## src/rtl/servo_pwm_capture.sv

```systemverilog
// Servo PWM receiver: measures pulse high time and decodes it to duty code 25..125 (period monitor under PWM_CAPTURE_PERIOD_EN).
// Latency: dc/dc_valid 25 cycles after the synchronized falling edge, constant for all widths.
// Backpressure: none; a falling edge while the divider is busy is dropped and flagged in sticky overrun.
module servo_pwm_capture #(
    parameter int FRECUENCIA = 1_000_000,
    parameter int PULSO_MIN  = 25_000,
    parameter int PULSO_MAX  = 125_000,
    parameter int TIMEOUT    = 2_000_000,
    parameter int PERIOD_TOL = 10_000
) (
    input  logic        clk,
    input  logic        rst,
    input  logic        enable,
    input  logic        pwm_in,
    output logic [7:0]  dc,
    output logic        dc_valid,
    output logic        busy,
    output logic        overrun,
    output logic        signal_lost,
    output logic [19:0] period_cycles,
    output logic        period_err
);

    localparam logic [19:0] P_MIN    = 20'(PULSO_MIN);
    localparam logic [19:0] P_MAX    = 20'(PULSO_MAX);
    localparam logic [16:0] RANGE    = 17'(PULSO_MAX - PULSO_MIN);
    localparam logic [20:0] LOST_LIM = 21'(TIMEOUT - 1);

    typedef enum logic [1:0] {S_IDLE, S_HIGH, S_DIV} state_t;

    state_t      state, state_nx;
    logic        sync_q1, sync_q2, sync_d;
    logic        rise, fall, timeout_evt, start, div_done;
    logic [19:0] high_cnt;
    logic [20:0] lost_cnt;
    logic [19:0] w_c;
    logic [23:0] num_c;
    logic [23:0] div_num;
    logic [16:0] div_rem;
    logic [7:0]  div_q;
    logic [4:0]  div_cnt;
    logic [17:0] rem_sh;
    logic        rem_ge;
    logic [16:0] rem_nx;
    logic [7:0]  q_nx;

    always_ff @(posedge clk or posedge rst) begin
        if (rst) begin
            sync_q1 <= 1'b0;
            sync_q2 <= 1'b0;
            sync_d  <= 1'b0;
        end else begin
            sync_q1 <= pwm_in;
            sync_q2 <= sync_q1;
            sync_d  <= sync_q2;
        end
    end

    assign rise        = sync_q2 & ~sync_d;
    assign fall        = ~sync_q2 & sync_d;
    assign timeout_evt = enable & ~rise & (lost_cnt == LOST_LIM);
    assign busy        = (state == S_DIV);
    assign start       = enable & (state == S_HIGH) & fall & ~timeout_evt;
    assign div_done    = enable & (state == S_DIV) & (div_cnt == 5'd23);

    always_comb begin
        w_c = high_cnt;
        if (high_cnt < P_MIN)
            w_c = P_MIN;
        else if (high_cnt > P_MAX)
            w_c = P_MAX;
        num_c = 24'(w_c - P_MIN) * 24'd100;
    end

    // One restoring-division step; the remainder always stays below RANGE.
    always_comb begin
        rem_sh = {div_rem, div_num[23]};
        rem_ge = (rem_sh >= {1'b0, RANGE});
        rem_nx = rem_ge ? 17'(rem_sh - {1'b0, RANGE}) : rem_sh[16:0];
        q_nx   = 8'({div_q, rem_ge});
    end

    always_comb begin
        state_nx = state;
        if (!enable) begin
            state_nx = S_IDLE;
        end else begin
            case (state)
                S_IDLE:  if (rise) state_nx = S_HIGH;
                S_HIGH: begin
                    if (timeout_evt)
                        state_nx = S_IDLE;
                    else if (fall)
                        state_nx = S_DIV;
                end
                S_DIV:   if (div_cnt == 5'd23) state_nx = rise ? S_HIGH : S_IDLE;
                default: state_nx = S_IDLE;
            endcase
        end
    end

    always_ff @(posedge clk or posedge rst) begin
        if (rst)
            state <= S_IDLE;
        else
            state <= state_nx;
    end

    // The rise cycle itself is already high, so the count restarts at 1.
    always_ff @(posedge clk or posedge rst) begin
        if (rst) begin
            high_cnt <= '0;
            lost_cnt <= '0;
        end else if (!enable) begin
            high_cnt <= '0;
            lost_cnt <= '0;
        end else begin
            if (rise)
                high_cnt <= 20'd1;
            else if (sync_q2 && high_cnt != '1)
                high_cnt <= high_cnt + 20'd1;
            if (rise)
                lost_cnt <= '0;
            else if (lost_cnt != '1)
                lost_cnt <= lost_cnt + 21'd1;
        end
    end

    always_ff @(posedge clk or posedge rst) begin
        if (rst) begin
            div_num <= '0;
            div_rem <= '0;
            div_q   <= '0;
            div_cnt <= '0;
        end else if (!enable) begin
            div_num <= '0;
            div_rem <= '0;
            div_q   <= '0;
            div_cnt <= '0;
        end else if (start) begin
            div_num <= num_c;
            div_rem <= '0;
            div_q   <= '0;
            div_cnt <= '0;
        end else if (state == S_DIV) begin
            div_num <= {div_num[22:0], 1'b0};
            div_rem <= rem_nx;
            div_q   <= q_nx;
            div_cnt <= div_cnt + 5'd1;
        end
    end

    always_ff @(posedge clk or posedge rst) begin
        if (rst) begin
            dc          <= 8'd25;
            dc_valid    <= 1'b0;
            overrun     <= 1'b0;
            signal_lost <= 1'b0;
        end else begin
            dc_valid <= div_done;
            if (div_done)
                dc <= 8'd25 + q_nx;
            if (enable && state == S_DIV && fall)
                overrun <= 1'b1;
            if (timeout_evt)
                signal_lost <= 1'b1;
            else if (div_done)
                signal_lost <= 1'b0;
        end
    end

`ifdef PWM_CAPTURE_PERIOD_EN
    localparam logic [19:0] FREQ = 20'(FRECUENCIA);
    localparam logic [19:0] TOL  = 20'(PERIOD_TOL);

    logic [19:0] per_cnt;
    logic        per_armed;
    logic [19:0] per_diff;

    assign per_diff = (per_cnt >= FREQ) ? (per_cnt - FREQ) : (FREQ - per_cnt);

    always_ff @(posedge clk or posedge rst) begin
        if (rst) begin
            per_cnt       <= '0;
            per_armed     <= 1'b0;
            period_cycles <= '0;
            period_err    <= 1'b0;
        end else if (!enable) begin
            per_cnt   <= '0;
            per_armed <= 1'b0;
        end else if (rise) begin
            per_cnt   <= 20'd1;
            per_armed <= 1'b1;
            if (per_armed) begin
                period_cycles <= per_cnt;
                period_err    <= (per_diff > TOL);
            end
        end else begin
            if (timeout_evt)
                per_armed <= 1'b0;
            if (per_cnt != '1)
                per_cnt <= per_cnt + 20'd1;
        end
    end
`else
    assign period_cycles = '0;
    assign period_err    = 1'b0;
`endif

endmodule

```

## config.mk

```make
export PLATFORM = ihp-sg13g2
export DESIGN_NAME = servo_pwm_capture
export DESIGN_NICKNAME = d
export VERILOG_FILES = /design/src/rtl/servo_pwm_capture.sv
export SDC_FILE = /design/constraint.sdc
export NUM_CORES = 1
export LEC_CHECK = 0
export BUFFER_PORTS_ARGS = -buffer_cell sg13g2_buf_2
export CAP_MARGIN = 20
export CORE_AREA = 18 18 226 146
export CTS_CLUSTER_SIZE = 6
export DETAILED_ROUTE_END_ITERATION = 6
export DIE_AREA = 0 0 244 164
export PLACE_DENSITY = 0.78
export SYNTH_ARGS = -nofsm -noshare
export SYNTH_HDL_FRONTEND = slang
export SYNTH_SLANG_ARGS = --single-unit
```

## constraint.sdc

```tcl
create_clock -name clk -period 2.99 [get_ports clk]
set_input_delay 0.598 -clock clk [delete_from_list [all_inputs] [get_ports clk]]
set_output_delay 0.598 -clock clk [all_outputs]
set_load 0.05 [all_outputs]
```

==> out/metrics.yaml, run 1 <==
run_status:
  status: "finished, violations left"
  violations: "fanout limit"
die:
  io_pins: 37
  core_area_mm2: 0.0259
  fp.dieH_um: 164
  fp.dieW_um: 244
  tapCellCount: 0
  num_rows: 33
  die_area_mm2: 0.0400
  start_util_pct: 59.2
detailed_routing:
  wire_per_inst_um: 26.8
  ant_nets: 0
  routed_via_density: 6.77
  finalWirelength_mm: 32.3
  drc: 0
  dr.pass1.iters: 5
  vias: 8173
  drtIter0Drc: 592
pwr:
  p_int_mw: 2.81
  power.total_mw: 3.35
  powerDensity_mw_per_mm2: 204
  power_frac_comb_pct: 4.1
  p_clk_share_pct: 36.7
  vdd_drop_max_v: 0.0148
  netSwitchingFraction_pct: 16.1
  p_seq_share_pct: 59.2
  cellLeakagePower_nw: 681
  switchingPower_uw: 540
job:
  drv_cap: 0
timing:
  period_share_pct: 96.2
  setup_slack_ps: 114
  slew_headroom_pct: 81.9
  fin_worst_skew_ps: 9.74
  tns_ps: 0
  setup_viol: 0
  drv_fanout: 1
  fin_crit_ps: 2880
  hold_viol_final: 0
  slew_viol_final: 0
  fmax_mhz: 348
  tightest_slew_ps: 454
setup_path:
  arrival_ps: 3040
  worstSetupStartpointType: "register"
  slowest_stage: "a221oi_1"
  crit_path_cell_trace: "and4_1 -> a221oi_1 -> buf_2 -> buf_1 -> nand3b_1 -> a221oi_1 -> nor2_1 -> a21o_1 -> and3_1 -> nor3_2 -> o21ai_1 -> a21o_2 -> o21ai_1 -> mux2_1 -> nor4_2"
  critPathKind: "register to register"
  slowest_delay_ps: 350
  cp-end-kind: "register"
  reg2reg_from: "high_cnt[14]$_DFFE_PP0P_"
  crit_path_max_fanout: 8
  cp-startpoint: "high_cnt[14]$_DFFE_PP0P_"
  r2r_cells: 15
  required_ps: 3150
hold_path:
  min_from: "sync_q1$_DFF_PP0_"
  min_path_type: "register to register"
  hold_depth: 0
clocking:
  h-tree-depth: 4
  root_buffer: "buf_8"
  cts.sinks: 108
  numCtsBuffers: 17
  clkTransAtPathRegs_ps: 30
  hold_buffers: 0
  clk_latency_ps: 300
  cts_tree: "built"
  cts_buffer_depth: 2
placement:
  numPortBuffers: 15
  place_ws_ps: 96.5
  dpl.hpwl_mm: 25.6
  gp_congestion: 0.591
  place_inst: 1178
synth:
  synthDistinctLibCells: 37
  yosysWarnings: 1
  syn_area_per_cell_um2: 13.5
  ys_ff_latch: 108
  synth-seq-area-share_pct: 34.6
  synth_top_flop_cell: "dfrbpq_1"
  syn_area_mm2: 0.0153
  synthCells: 1137
layout:
  drive_gt1_share_pct: 4.64
  final_cell_mix: "130 x buf_1, 123 x nor2_1, 119 x nand2_1"
  fin_cells: 1208
  nNetsFinal: 1210
  diodes: 0
  area_delta_synth_final_pct: 7.27
  utilization_pct: 63.5
  layout_commonest_cell: "buf_1"
grt:
  first_global_vias: 8273
  antenna_found_initial: 0
  grt_usage_pct: 10.9
  grt_max_degree: 17
  grt_overflow: 0
  grt_pass1_wl_mm: 52.0
[critical path, delay by kind of cell (launching register included)]
family,cells,cell delay (ps)
compound gates,6,1050
simple gates,6,1000
flops,1,290
buf+inv,2,210
mux,1,200
[metal layers]
layer	wire (um)	vias up	part of all wire [%]	track usage (%)
Metal1	-	4097	-	-
Metal2	14200	3784	44	22.9
Metal4	1060	28	3.3	0.0667
Metal5	321	-	0.99	0.157
Metal3	16700	264	52	20.5
[final cells by class]
class | instances | area (um2)
multi-input cells | 872 | 8840
fillers | 1304 | 9450
clock inverters | 4 | 21.8
repair buffers | 157 | 1210
flip-flops and latches | 108 | 5290
inverters | 29 | 160
tie cells | 21 | 152
clock buffers | 17 | 749
[power by group through the flow]
stage / Clock [mW] / Sequential (mW) / Combinational (mW)
4_1_cts: 1.25 / 1.98 / 0.136
6_report: 1.23 / 1.98 / 0.138
2_1_floorplan: 0 / 2.01 / 0.100
3_5_place_dp: 0 / 2.00 / 0.135
3_3_place_gp: 0 / 2.00 / 0.132
5_1_grt: 1.30 / 1.98 / 0.150
[Yosys cell counts, types with 2 or more instances]
cell type  instances  area, um2
nand3_1           55        499
nor4_2             3       65.3
or2_1             11       99.8
a21o_1            19        241
nor2b_1           20        181
inv_1             28        152
a21o_2             2       29.0
or3_1              3       38.1
buf_2             22        200
and4_1             7        102
and2_1            22        200
xor2_1            24        348
a21oi_1          100        907
nand4_1           21        229
nand2b_1          35        318
or4_1              6       87.1
nand3b_1          10        127
buf_1             97        704
dfrbpq_1         108       5290
nor3_1            41        372
xnor2_1           66        958
nand2_1          119        864
mux2_1            29        526
nor4_1            16        174
nor2_1           124        900
buf_8              2       47.2
o21ai_1           75        680
a221oi_1          31        450
a22oi_1           18        195
buf_4              6       87.1
and3_1            11        140
[worst paths after layout]
path / end / slack (ps)
max: div_num[21]$_DFFE_PP0P_ / 110
min: sync_q2$_DFF_PP0_ / 200
max reg2reg: div_num[21]$_DFFE_PP0P_ / 110
min reg2reg: sync_q2$_DFF_PP0_ / 200
max in group asynchronous: div_num[11]$_DFFE_PP0P_ / 1670
min in group asynchronous: lost_cnt[15]$_DFFE_PP0P_ / 600
[timing repair]
action | CTS | global route
gates resized for setup | 0 | 4
setup buffers | 0 | 9
endpoints found under the setup margin | 0 | 4
[metrics by stage]
| step | hold slack (ps) | area [um2] |
|---|---|---|
| after CTS | 197 | 16300 |
| after detailed placement | 189 | 15600 |
| after global placement | 188 | 15600 |
| after global routing | 202 | 16400 |
| final | 196 | 16400 |
| after floorplan | 184 | 15500 |
[flip-flops by register name, summed over array words and instances (netlist names)]
signal and flops:
div_num 22, lost_cnt 21, high_cnt 20, div_rem 17
dc 8, div_q 7, div_cnt 5, state 2
dc_valid 1, overrun 1, signal_lost 1, sync_d 1
sync_q1 1, sync_q2 1
[cell families (layout without fill, tap and decap cells)]
kind of cell              after synthesis  after routing  synth area share, %
DFF                                   108            108                 34.6
other                                   1             21               0.0474
xor gates and xnor gates               90             90                 8.54
AOI/OAI and AO/OA                     246            246                 16.4
buffers and inverters                 156            207                 7.82
and+or+nand+nor                       506            506                 28.9
muxes                                  30             30                 3.69
Power figures use the tool's default switching activity.
==> run 2, diff against run 1 <==
--- a/config.mk
+++ b/config.mk
@@ -7,11 +7,11 @@
 export LEC_CHECK = 0
 export BUFFER_PORTS_ARGS = -buffer_cell sg13g2_buf_2
 export CAP_MARGIN = 20
-export CORE_AREA = 18 18 226 146
+export CORE_AREA = 18 18 231 149
 export CTS_CLUSTER_SIZE = 6
 export DETAILED_ROUTE_END_ITERATION = 6
-export DIE_AREA = 0 0 244 164
-export PLACE_DENSITY = 0.78
+export DIE_AREA = 0 0 249 167
+export PLACE_DENSITY_LB_ADDON = 0.12
 export SYNTH_ARGS = -nofsm -noshare
 export SYNTH_HDL_FRONTEND = slang
 export SYNTH_SLANG_ARGS = --single-unit
==> run 2 against run 1 <==
The flow still finishes with violations (fanout limit). Wire length up 0.96%. Global-route usage shrank 0.49 points. Cell count is 0.99% higher. Die area increased by 3.9%. Clock skew down 1.5 ps. Sequential share of layout area is 0.19 points lower. Worst hold slack worse by 1.8 ps. Flip-flop and latch count unchanged. Via count decreased by 0.39%. Highest routed layer unchanged.
==> out/metrics.yaml, run 2 (same netlist as run 1, synthesis figures left out) <==
setup_path:
  r2r_cells: 15  # unchanged
  crit_path_cell_trace: "or4_1 -> a221oi_1 -> buf_1 -> buf_1 -> nand3b_1 -> nand2_1 -> a221oi_1 -> nor3_1 -> a21o_1 -> nand3b_1 -> nand2_1 -> a21o_2 -> o21ai_1 -> mux2_1 -> nor4_2"  # was and4_1 -> a221oi_1 -> buf_2 -> buf_1 -> nand3b_1 -> a221oi_1 -> nor2_1 -> a21o_1 -> and3_1 -> nor3_2 -> o21ai_1 -> a21o_2 -> o21ai_1 -> mux2_1 -> nor4_2
  critPathKind: "register to register"  # unchanged
  required_ps: 3140  # was 3150 ps
  r2r-end: "div_num[21]$_DFFE_PP0P_"  # unchanged
  arrival_ps: 3030  # was 3040 ps
  cp.buffers_inverters: 2  # unchanged
  reg2reg_from: "high_cnt[9]$_DFFE_PP0P_"  # was high_cnt[14]$_DFFE_PP0P_
  r2r_slack_ps: 110  # about the same
  crit_path_max_fanout: 6  # was 8
  cp-end-kind: "register"  # unchanged
  slowest_stage: "a221oi_1"  # unchanged
  worstSetupStartpointType: "register"  # unchanged
  slowest_delay_ps: 300  # was 350 ps
  path_depth: 15  # unchanged
  cp_top_family: "compound AO/OA/AOI/OAI gates"  # unchanged
job:
  drv_cap: 0  # unchanged
timing:
  slew_viol_final: 0  # unchanged
  holdWs_ps: 194  # was 196 ps
  tightest_slew_ps: 403  # was 454 ps
  fmax_mhz: 347  # was 348 MHz
  hold_viol_final: 0  # unchanged
  fin_crit_ps: 2880  # about the same
  period_share_pct: 96.3  # was 96.2%
  fin_worst_skew_ps: 8.19  # was 9.74 ps
  slew_headroom_pct: 83.9  # was 81.9%
  setup_viol: 0  # unchanged
  drv_fanout: 1  # unchanged
  setup_slack_ps: 112  # was 114 ps
detailed_routing:
  drc: 0  # unchanged
  finalWirelength_mm: 32.6  # was 32.3 mm
  drtIter0Drc: 501  # was 592
  dr.pass1.iters: 4  # was 5
  wire_per_inst_um: 26.8  # about the same
  vias: 8141  # was 8173
  ant_nets: 0  # unchanged
  routed_via_density: 6.67  # was 6.77
grt:
  first_global_vias: 8388  # was 8273
  grt_usage_pct: 10.4  # was 10.9%
  grt_max_degree: 17  # unchanged
  grt_overflow: 0  # unchanged
  antenna_found_initial: 0  # unchanged
  grt_pass1_wl_mm: 52.6  # was 52.0 mm
die:
  num_rows: 34  # was 33
  start_util_pct: 56.0  # was 59.2%
  core_area_mm2: 0.0273  # was 0.0259 mm2
  tapCellCount: 0  # unchanged
  io_pins: 37  # unchanged
  die_area_mm2: 0.0416  # was 0.0400 mm2
  fp.dieH_um: 167  # was 164 um
  fp.dieW_um: 249  # was 244 um
layout:
  layout_commonest_cell: "buf_1"  # unchanged
  multiInputGateArea_mm2: 0.00886  # was 0.00884 mm2
  area_delta_synth_final_pct: 7.92  # was 7.27%
  seq_area_mm2: 0.00529  # unchanged
  final.fill_count: 1477  # was 1304
  drive_gt1_share_pct: 4.75  # was 4.64%
  largest_reg_flops: 22  # unchanged
  reg_top3: "div_num (22), lost_cnt (21), high_cnt (20)"  # unchanged
  fin_cells: 1220  # was 1208
  nNetsFinal: 1222  # was 1210
  largest-register: "div_num"  # unchanged
  diodes: 0  # unchanged
  final_cell_mix: "143 x buf_1, 123 x nor2_1, 118 x nand2_1"  # was 130 x buf_1, 123 x nor2_1, 119 x nand2_1
pwr:
  powerDensity_mw_per_mm2: 203  # was 204 mW/mm2
  cellLeakagePower_nw: 753  # was 681 nW
  vdd_drop_max_v: 0.00298  # was 0.0148 V
placement:
  place_ws_ps: 76.1  # was 96.5 ps
  place_inst: 1186  # was 1178
  numPortBuffers: 15  # unchanged
  dpl.hpwl_mm: 26.1  # was 25.6 mm
  gp_congestion: 0.539  # was 0.591
hold_path:
  hold_depth: 0  # unchanged
  min_path_type: "register to register"  # unchanged
  min_from: "sync_q1$_DFF_PP0_"  # unchanged
  whs_endpoint: "sync_q2$_DFF_PP0_"  # unchanged
clocking:
  cts_buffer_depth: 2  # unchanged
  cts.sinks: 108  # unchanged
  numCtsBuffers: 17  # unchanged
  clk_latency_ps: 300  # about the same
  root_buffer: "buf_8"  # unchanged
  clkTransAtPathRegs_ps: 30  # about the same
  cts_tree: "built"  # unchanged
  h-tree-depth: 4  # unchanged
  hold_buffers: 0  # unchanged
run_status:
  status: "finished, violations left"  # unchanged
  violations: "fanout limit"  # unchanged
==> run 2: power breakdown <==
group / total (mW) / internal (mW) / switching [mW]
logic: 0.136 / 0.0326 / 0.103
registers: 1.98 / 1.97 / 0.0103
clock network: 1.23 / 0.804 / 0.426
==> run 2: how the worst max path moves through the flow <==
stage | startpoint | endpoint
2_1_floorplan | rst | dc[0]$_DFFE_PP1P_
3_3_place_gp | high_cnt[12]$_DFFE_PP0P_ | div_num[21]$_DFFE_PP0P_
3_5_place_dp | high_cnt[11]$_DFFE_PP0P_ | div_num[21]$_DFFE_PP0P_
4_1_cts | high_cnt[11]$_DFFE_PP0P_ | div_num[21]$_DFFE_PP0P_
5_1_grt | high_cnt[4]$_DFFE_PP0P_ | div_num[20]$_DFFE_PP0P_
6_report | high_cnt[9]$_DFFE_PP0P_ | div_num[21]$_DFFE_PP0P_
==> run 2: layout make-up <==
class,count,area share [%]
clock inverter,4,0.132
tie,21,0.923
sequential,108,32.0
multi-input combinational,872,53.6
timing repair buffer,169,7.80
inverter,29,0.967
clock buffer,17,4.54
==> run 2: layer usage <==
layer   vias up  wire length (um)  GRT usage [%]
Metal1     4113                 -              -
Metal2     3765             13800           20.7
Metal3      238             17400           20.5
Metal4       25              1060              0
Metal5        -               416          0.283
==> run 2: metrics by stage <==
step                      setup TNS (ps)  cell area [um2]  util, %  power, mW
after floorplan                        0            15500        -       2.11
after global placement                 0            15600     57.1       2.14
after detailed placement               0            15600     57.1       2.14
after CTS                              0            16400     59.9       3.37
after global routing               -6.64            16500     60.4       3.43
final                                  0            16500     60.4       3.35
==> run 2: repair_timing <==
action / CTS / global route
setup buffers: 0 / 13
setup endpoints to repair: 0 / 5
resized for setup: 0 / 8
==> run 2: worst reg2reg max path, delay by kind of cell (launching register included) <==
| family | cells | stage delay, ps |
|---|---|---|
| buffers and inverters | 2 | 370 |
| and+or+nand+nor | 7 | 960 |
| DFF | 1 | 220 |
| muxes | 1 | 200 |
| AOI/OAI and AO/OA | 5 | 1020 |
==> run 3, diff against run 2 <==
--- a/config.mk
+++ b/config.mk
@@ -7,11 +7,12 @@
 export LEC_CHECK = 0
 export BUFFER_PORTS_ARGS = -buffer_cell sg13g2_buf_2
 export CAP_MARGIN = 20
-export CORE_AREA = 18 18 231 149
+export CORE_AREA = 25 25 242 159
 export CTS_CLUSTER_SIZE = 6
 export DETAILED_ROUTE_END_ITERATION = 6
-export DIE_AREA = 0 0 249 167
+export DIE_AREA = 0 0 267 184
 export PLACE_DENSITY_LB_ADDON = 0.12
 export SYNTH_ARGS = -nofsm -noshare
 export SYNTH_HDL_FRONTEND = slang
 export SYNTH_SLANG_ARGS = --single-unit
+export TNS_END_PERCENT = 50
==> run 3 against run 2 <==
The run still ends with fanout limit unresolved. Sequential power is essentially flat. Die area grew 18%. Core utilization decreased by 2.0 points. Via count is essentially flat. Register-to-register slack improved by 60 ps. Total power shrank 0.15%.
==> out/metrics.yaml, run 3 (same netlist as run 1, synthesis figures left out) <==
timing:
  tightest_slew_ps: 462  # was 403 ps
  drv_fanout: 1  # unchanged
  fin_crit_ps: 2810  # was 2880 ps
  tns_ps: 0  # unchanged
  slew_headroom_pct: 81.6  # was 83.9%
  fin_worst_skew_ps: 7.98  # was 8.19 ps
  hold_viol_final: 0  # unchanged
  setup_slack_ps: 176  # was 112 ps
  setup_viol: 0  # unchanged
  holdWs_ps: 191  # was 194 ps
  fmax_mhz: 355  # was 347 MHz
  period_share_pct: 94.1  # was 96.3%
  slew_viol_final: 0  # unchanged
pwr:
  cellLeakagePower_nw: 809  # was 753 nW
  powerDensity_mw_per_mm2: 200  # was 203 mW/mm2
  vdd_drop_max_v: 0.00411  # was 0.00298 V
placement:
  place_area_mm2: 0.0158  # was 0.0156 mm2
  numPortBuffers: 15  # unchanged
  place_inst: 1218  # was 1186
  gp_congestion: 0.563  # was 0.539
  dpl.hpwl_mm: 27.4  # was 26.1 mm
  place_ws_ps: 173  # was 76.1 ps
setup_path:
  required_ps: 3150  # was 3140 ps
  crit_path_max_fanout: 7  # was 6
  arrival_ps: 2970  # was 3030 ps
  r2r-end: "div_num[21]$_DFFE_PP0P_"  # unchanged
  r2r_cells: 15  # unchanged
  reg2reg_from: "high_cnt[9]$_DFFE_PP0P_"  # unchanged
  worstSetupStartpointType: "register"  # unchanged
  critPathKind: "register to register"  # unchanged
  r2r_slack_ps: 180  # was 110 ps
  cp-end-kind: "register"  # unchanged
run_status:
  status: "finished, violations left"  # unchanged
  violations: "fanout limit"  # unchanged
detailed_routing:
  vias: 8137  # was 8141
  routed_via_density: 6.52  # was 6.67
  wl_metal2_mm: 14.7  # was 13.8 mm
  drtIter0Drc: 541  # was 501
  top_layer_used: "Metal5"  # unchanged
  routed-wl-metal4_um: 574  # was 1.06 mm
  finalWirelength_mm: 33.6  # was 32.6 mm
  ant_nets: 0  # unchanged
  drc: 0  # unchanged
  metal3_length_mm: 18.1  # was 17.4 mm
  dr.pass1.iters: 4  # unchanged
  wire_per_inst_um: 27.0  # was 26.8 um
hold_path:
  min_from: "sync_q1$_DFF_PP0_"  # unchanged
  min_path_type: "register to register"  # unchanged
  hold_depth: 0  # unchanged
  whs_endpoint: "sync_q2$_DFF_PP0_"  # unchanged
grt:
  antenna_found_initial: 0  # unchanged
  grt_usage_pct: 8.96  # was 10.4%
  first_global_vias: 8425  # was 8388
  grt_overflow: 0  # unchanged
  grt_max_degree: 17  # unchanged
  grt_pass1_wl_mm: 53.3  # was 52.6 mm
job:
  drv_cap: 0  # unchanged
layout:
  area_delta_synth_final_pct: 9.31  # was 7.92%
  fin_cells: 1248  # was 1220
  nNetsFinal: 1250  # was 1222
  drive_gt1_share_pct: 5.53  # was 4.75%
  fin_area_mm2: 0.0167  # was 0.0165 mm2
  largest-register: "div_num"  # unchanged
  largest_reg_flops: 22  # unchanged
  final_cell_mix: "161 x buf_1, 123 x nor2_1, 117 x nand2_1"  # was 143 x buf_1, 123 x nor2_1, 118 x nand2_1
  layout_commonest_cell: "buf_1"  # unchanged
  diodes: 0  # unchanged
  reg_top3: "div_num (22), lost_cnt (21), high_cnt (20)"  # unchanged
die:
  num_rows: 35  # was 34
  fp.dieH_um: 184  # was 167 um
  core_area_mm2: 0.0286  # was 0.0273 mm2
  tapCellCount: 0  # unchanged
  start_util_pct: 53.4  # was 56.0%
  io_pins: 37  # unchanged
  fp.dieW_um: 267  # was 249 um
  die_area_mm2: 0.0491  # was 0.0416 mm2
clocking:
  hold_buffers: 0  # unchanged
  clk_latency_ps: 300  # about the same
  cts.sinks: 108  # unchanged
  numCtsBuffers: 17  # unchanged
  root_buffer: "buf_8"  # unchanged
  cts_buffer_depth: 2  # unchanged
  cts_tree: "built"  # unchanged
  h-tree-depth: 4  # unchanged
  clkTransAtPathRegs_ps: 30  # about the same
==> run 3: cell count changes in the layout (fill, tap and decap cells not counted), sizes merged <==
cell	before	now
buf	186	214
==> run 3: worst max-delay path, stage by stage, from the launching register on <==
cell	delay (ps)
dfrbpq_1	240
or4_1	330
a221oi_1	250
buf_1	230
o21ai_1	90
and4_1	100
o21ai_1	190
a22oi_1	160
a221oi_1	180
buf_2	130
nand3b_1	80
nand2_1	80
a21o_2	160
o21ai_1	130
mux2_1	200
nor4_2	120
==> run 3: cell type report <==
| type | instances | area, um2 |
|---|---|---|
| timing repair buffer | 197 | 1500 |
| clock inverter | 4 | 21.8 |
| tie | 21 | 152 |
| inverter | 29 | 160 |
| fill | 1651 | 11900 |
| clock buffer | 17 | 749 |
| multi-input combinational | 872 | 8860 |
| sequential | 108 | 5290 |
==> run 3: worst max-delay path by stage <==
stage                                         end                     from  cells past startpoint
after floorplan                 dc[0]$_DFFE_PP1P_                      rst                      1
after global placement    div_num[21]$_DFFE_PP0P_  high_cnt[0]$_DFFE_PP0P_                     17
after detailed placement  div_num[21]$_DFFE_PP0P_  high_cnt[0]$_DFFE_PP0P_                     17
after CTS                 div_num[21]$_DFFE_PP0P_  high_cnt[0]$_DFFE_PP0P_                     17
after global routing      div_num[21]$_DFFE_PP0P_  high_cnt[9]$_DFFE_PP0P_                     15
final                     div_num[21]$_DFFE_PP0P_  high_cnt[9]$_DFFE_PP0P_                     15
==> run 3: report_power, final <==
part	internal [mW]	switching (mW)
registers	1.97	0.00914
clock network	0.804	0.422
logic	0.0327	0.103
total	2.81	0.533
==> run 3: what timing repair did <==
item,4_1_cts,5_1_grt
setup endpoints to repair,0,6
setup buffers,0,9
gates resized for setup,0,11
==> run 3: metal layers <==
| metal | up-vias | GRT usage [%] |
|---|---|---|
| Metal2 | 3769 | 17.7 |
| Metal3 | 174 | 17.8 |
| Metal5 | - | 0.132 |
| Metal4 | 15 | 0.0266 |
| Metal1 | 4179 | - |
==> run 3: per-stage QoR <==
step / power (mW) / util [%]
after floorplan: 2.11 / -
after global placement: 2.13 / 55.3
after detailed placement: 2.14 / 55.3
after CTS: 3.36 / 58.0
after global routing: 3.43 / 58.4
final: 3.35 / 58.4
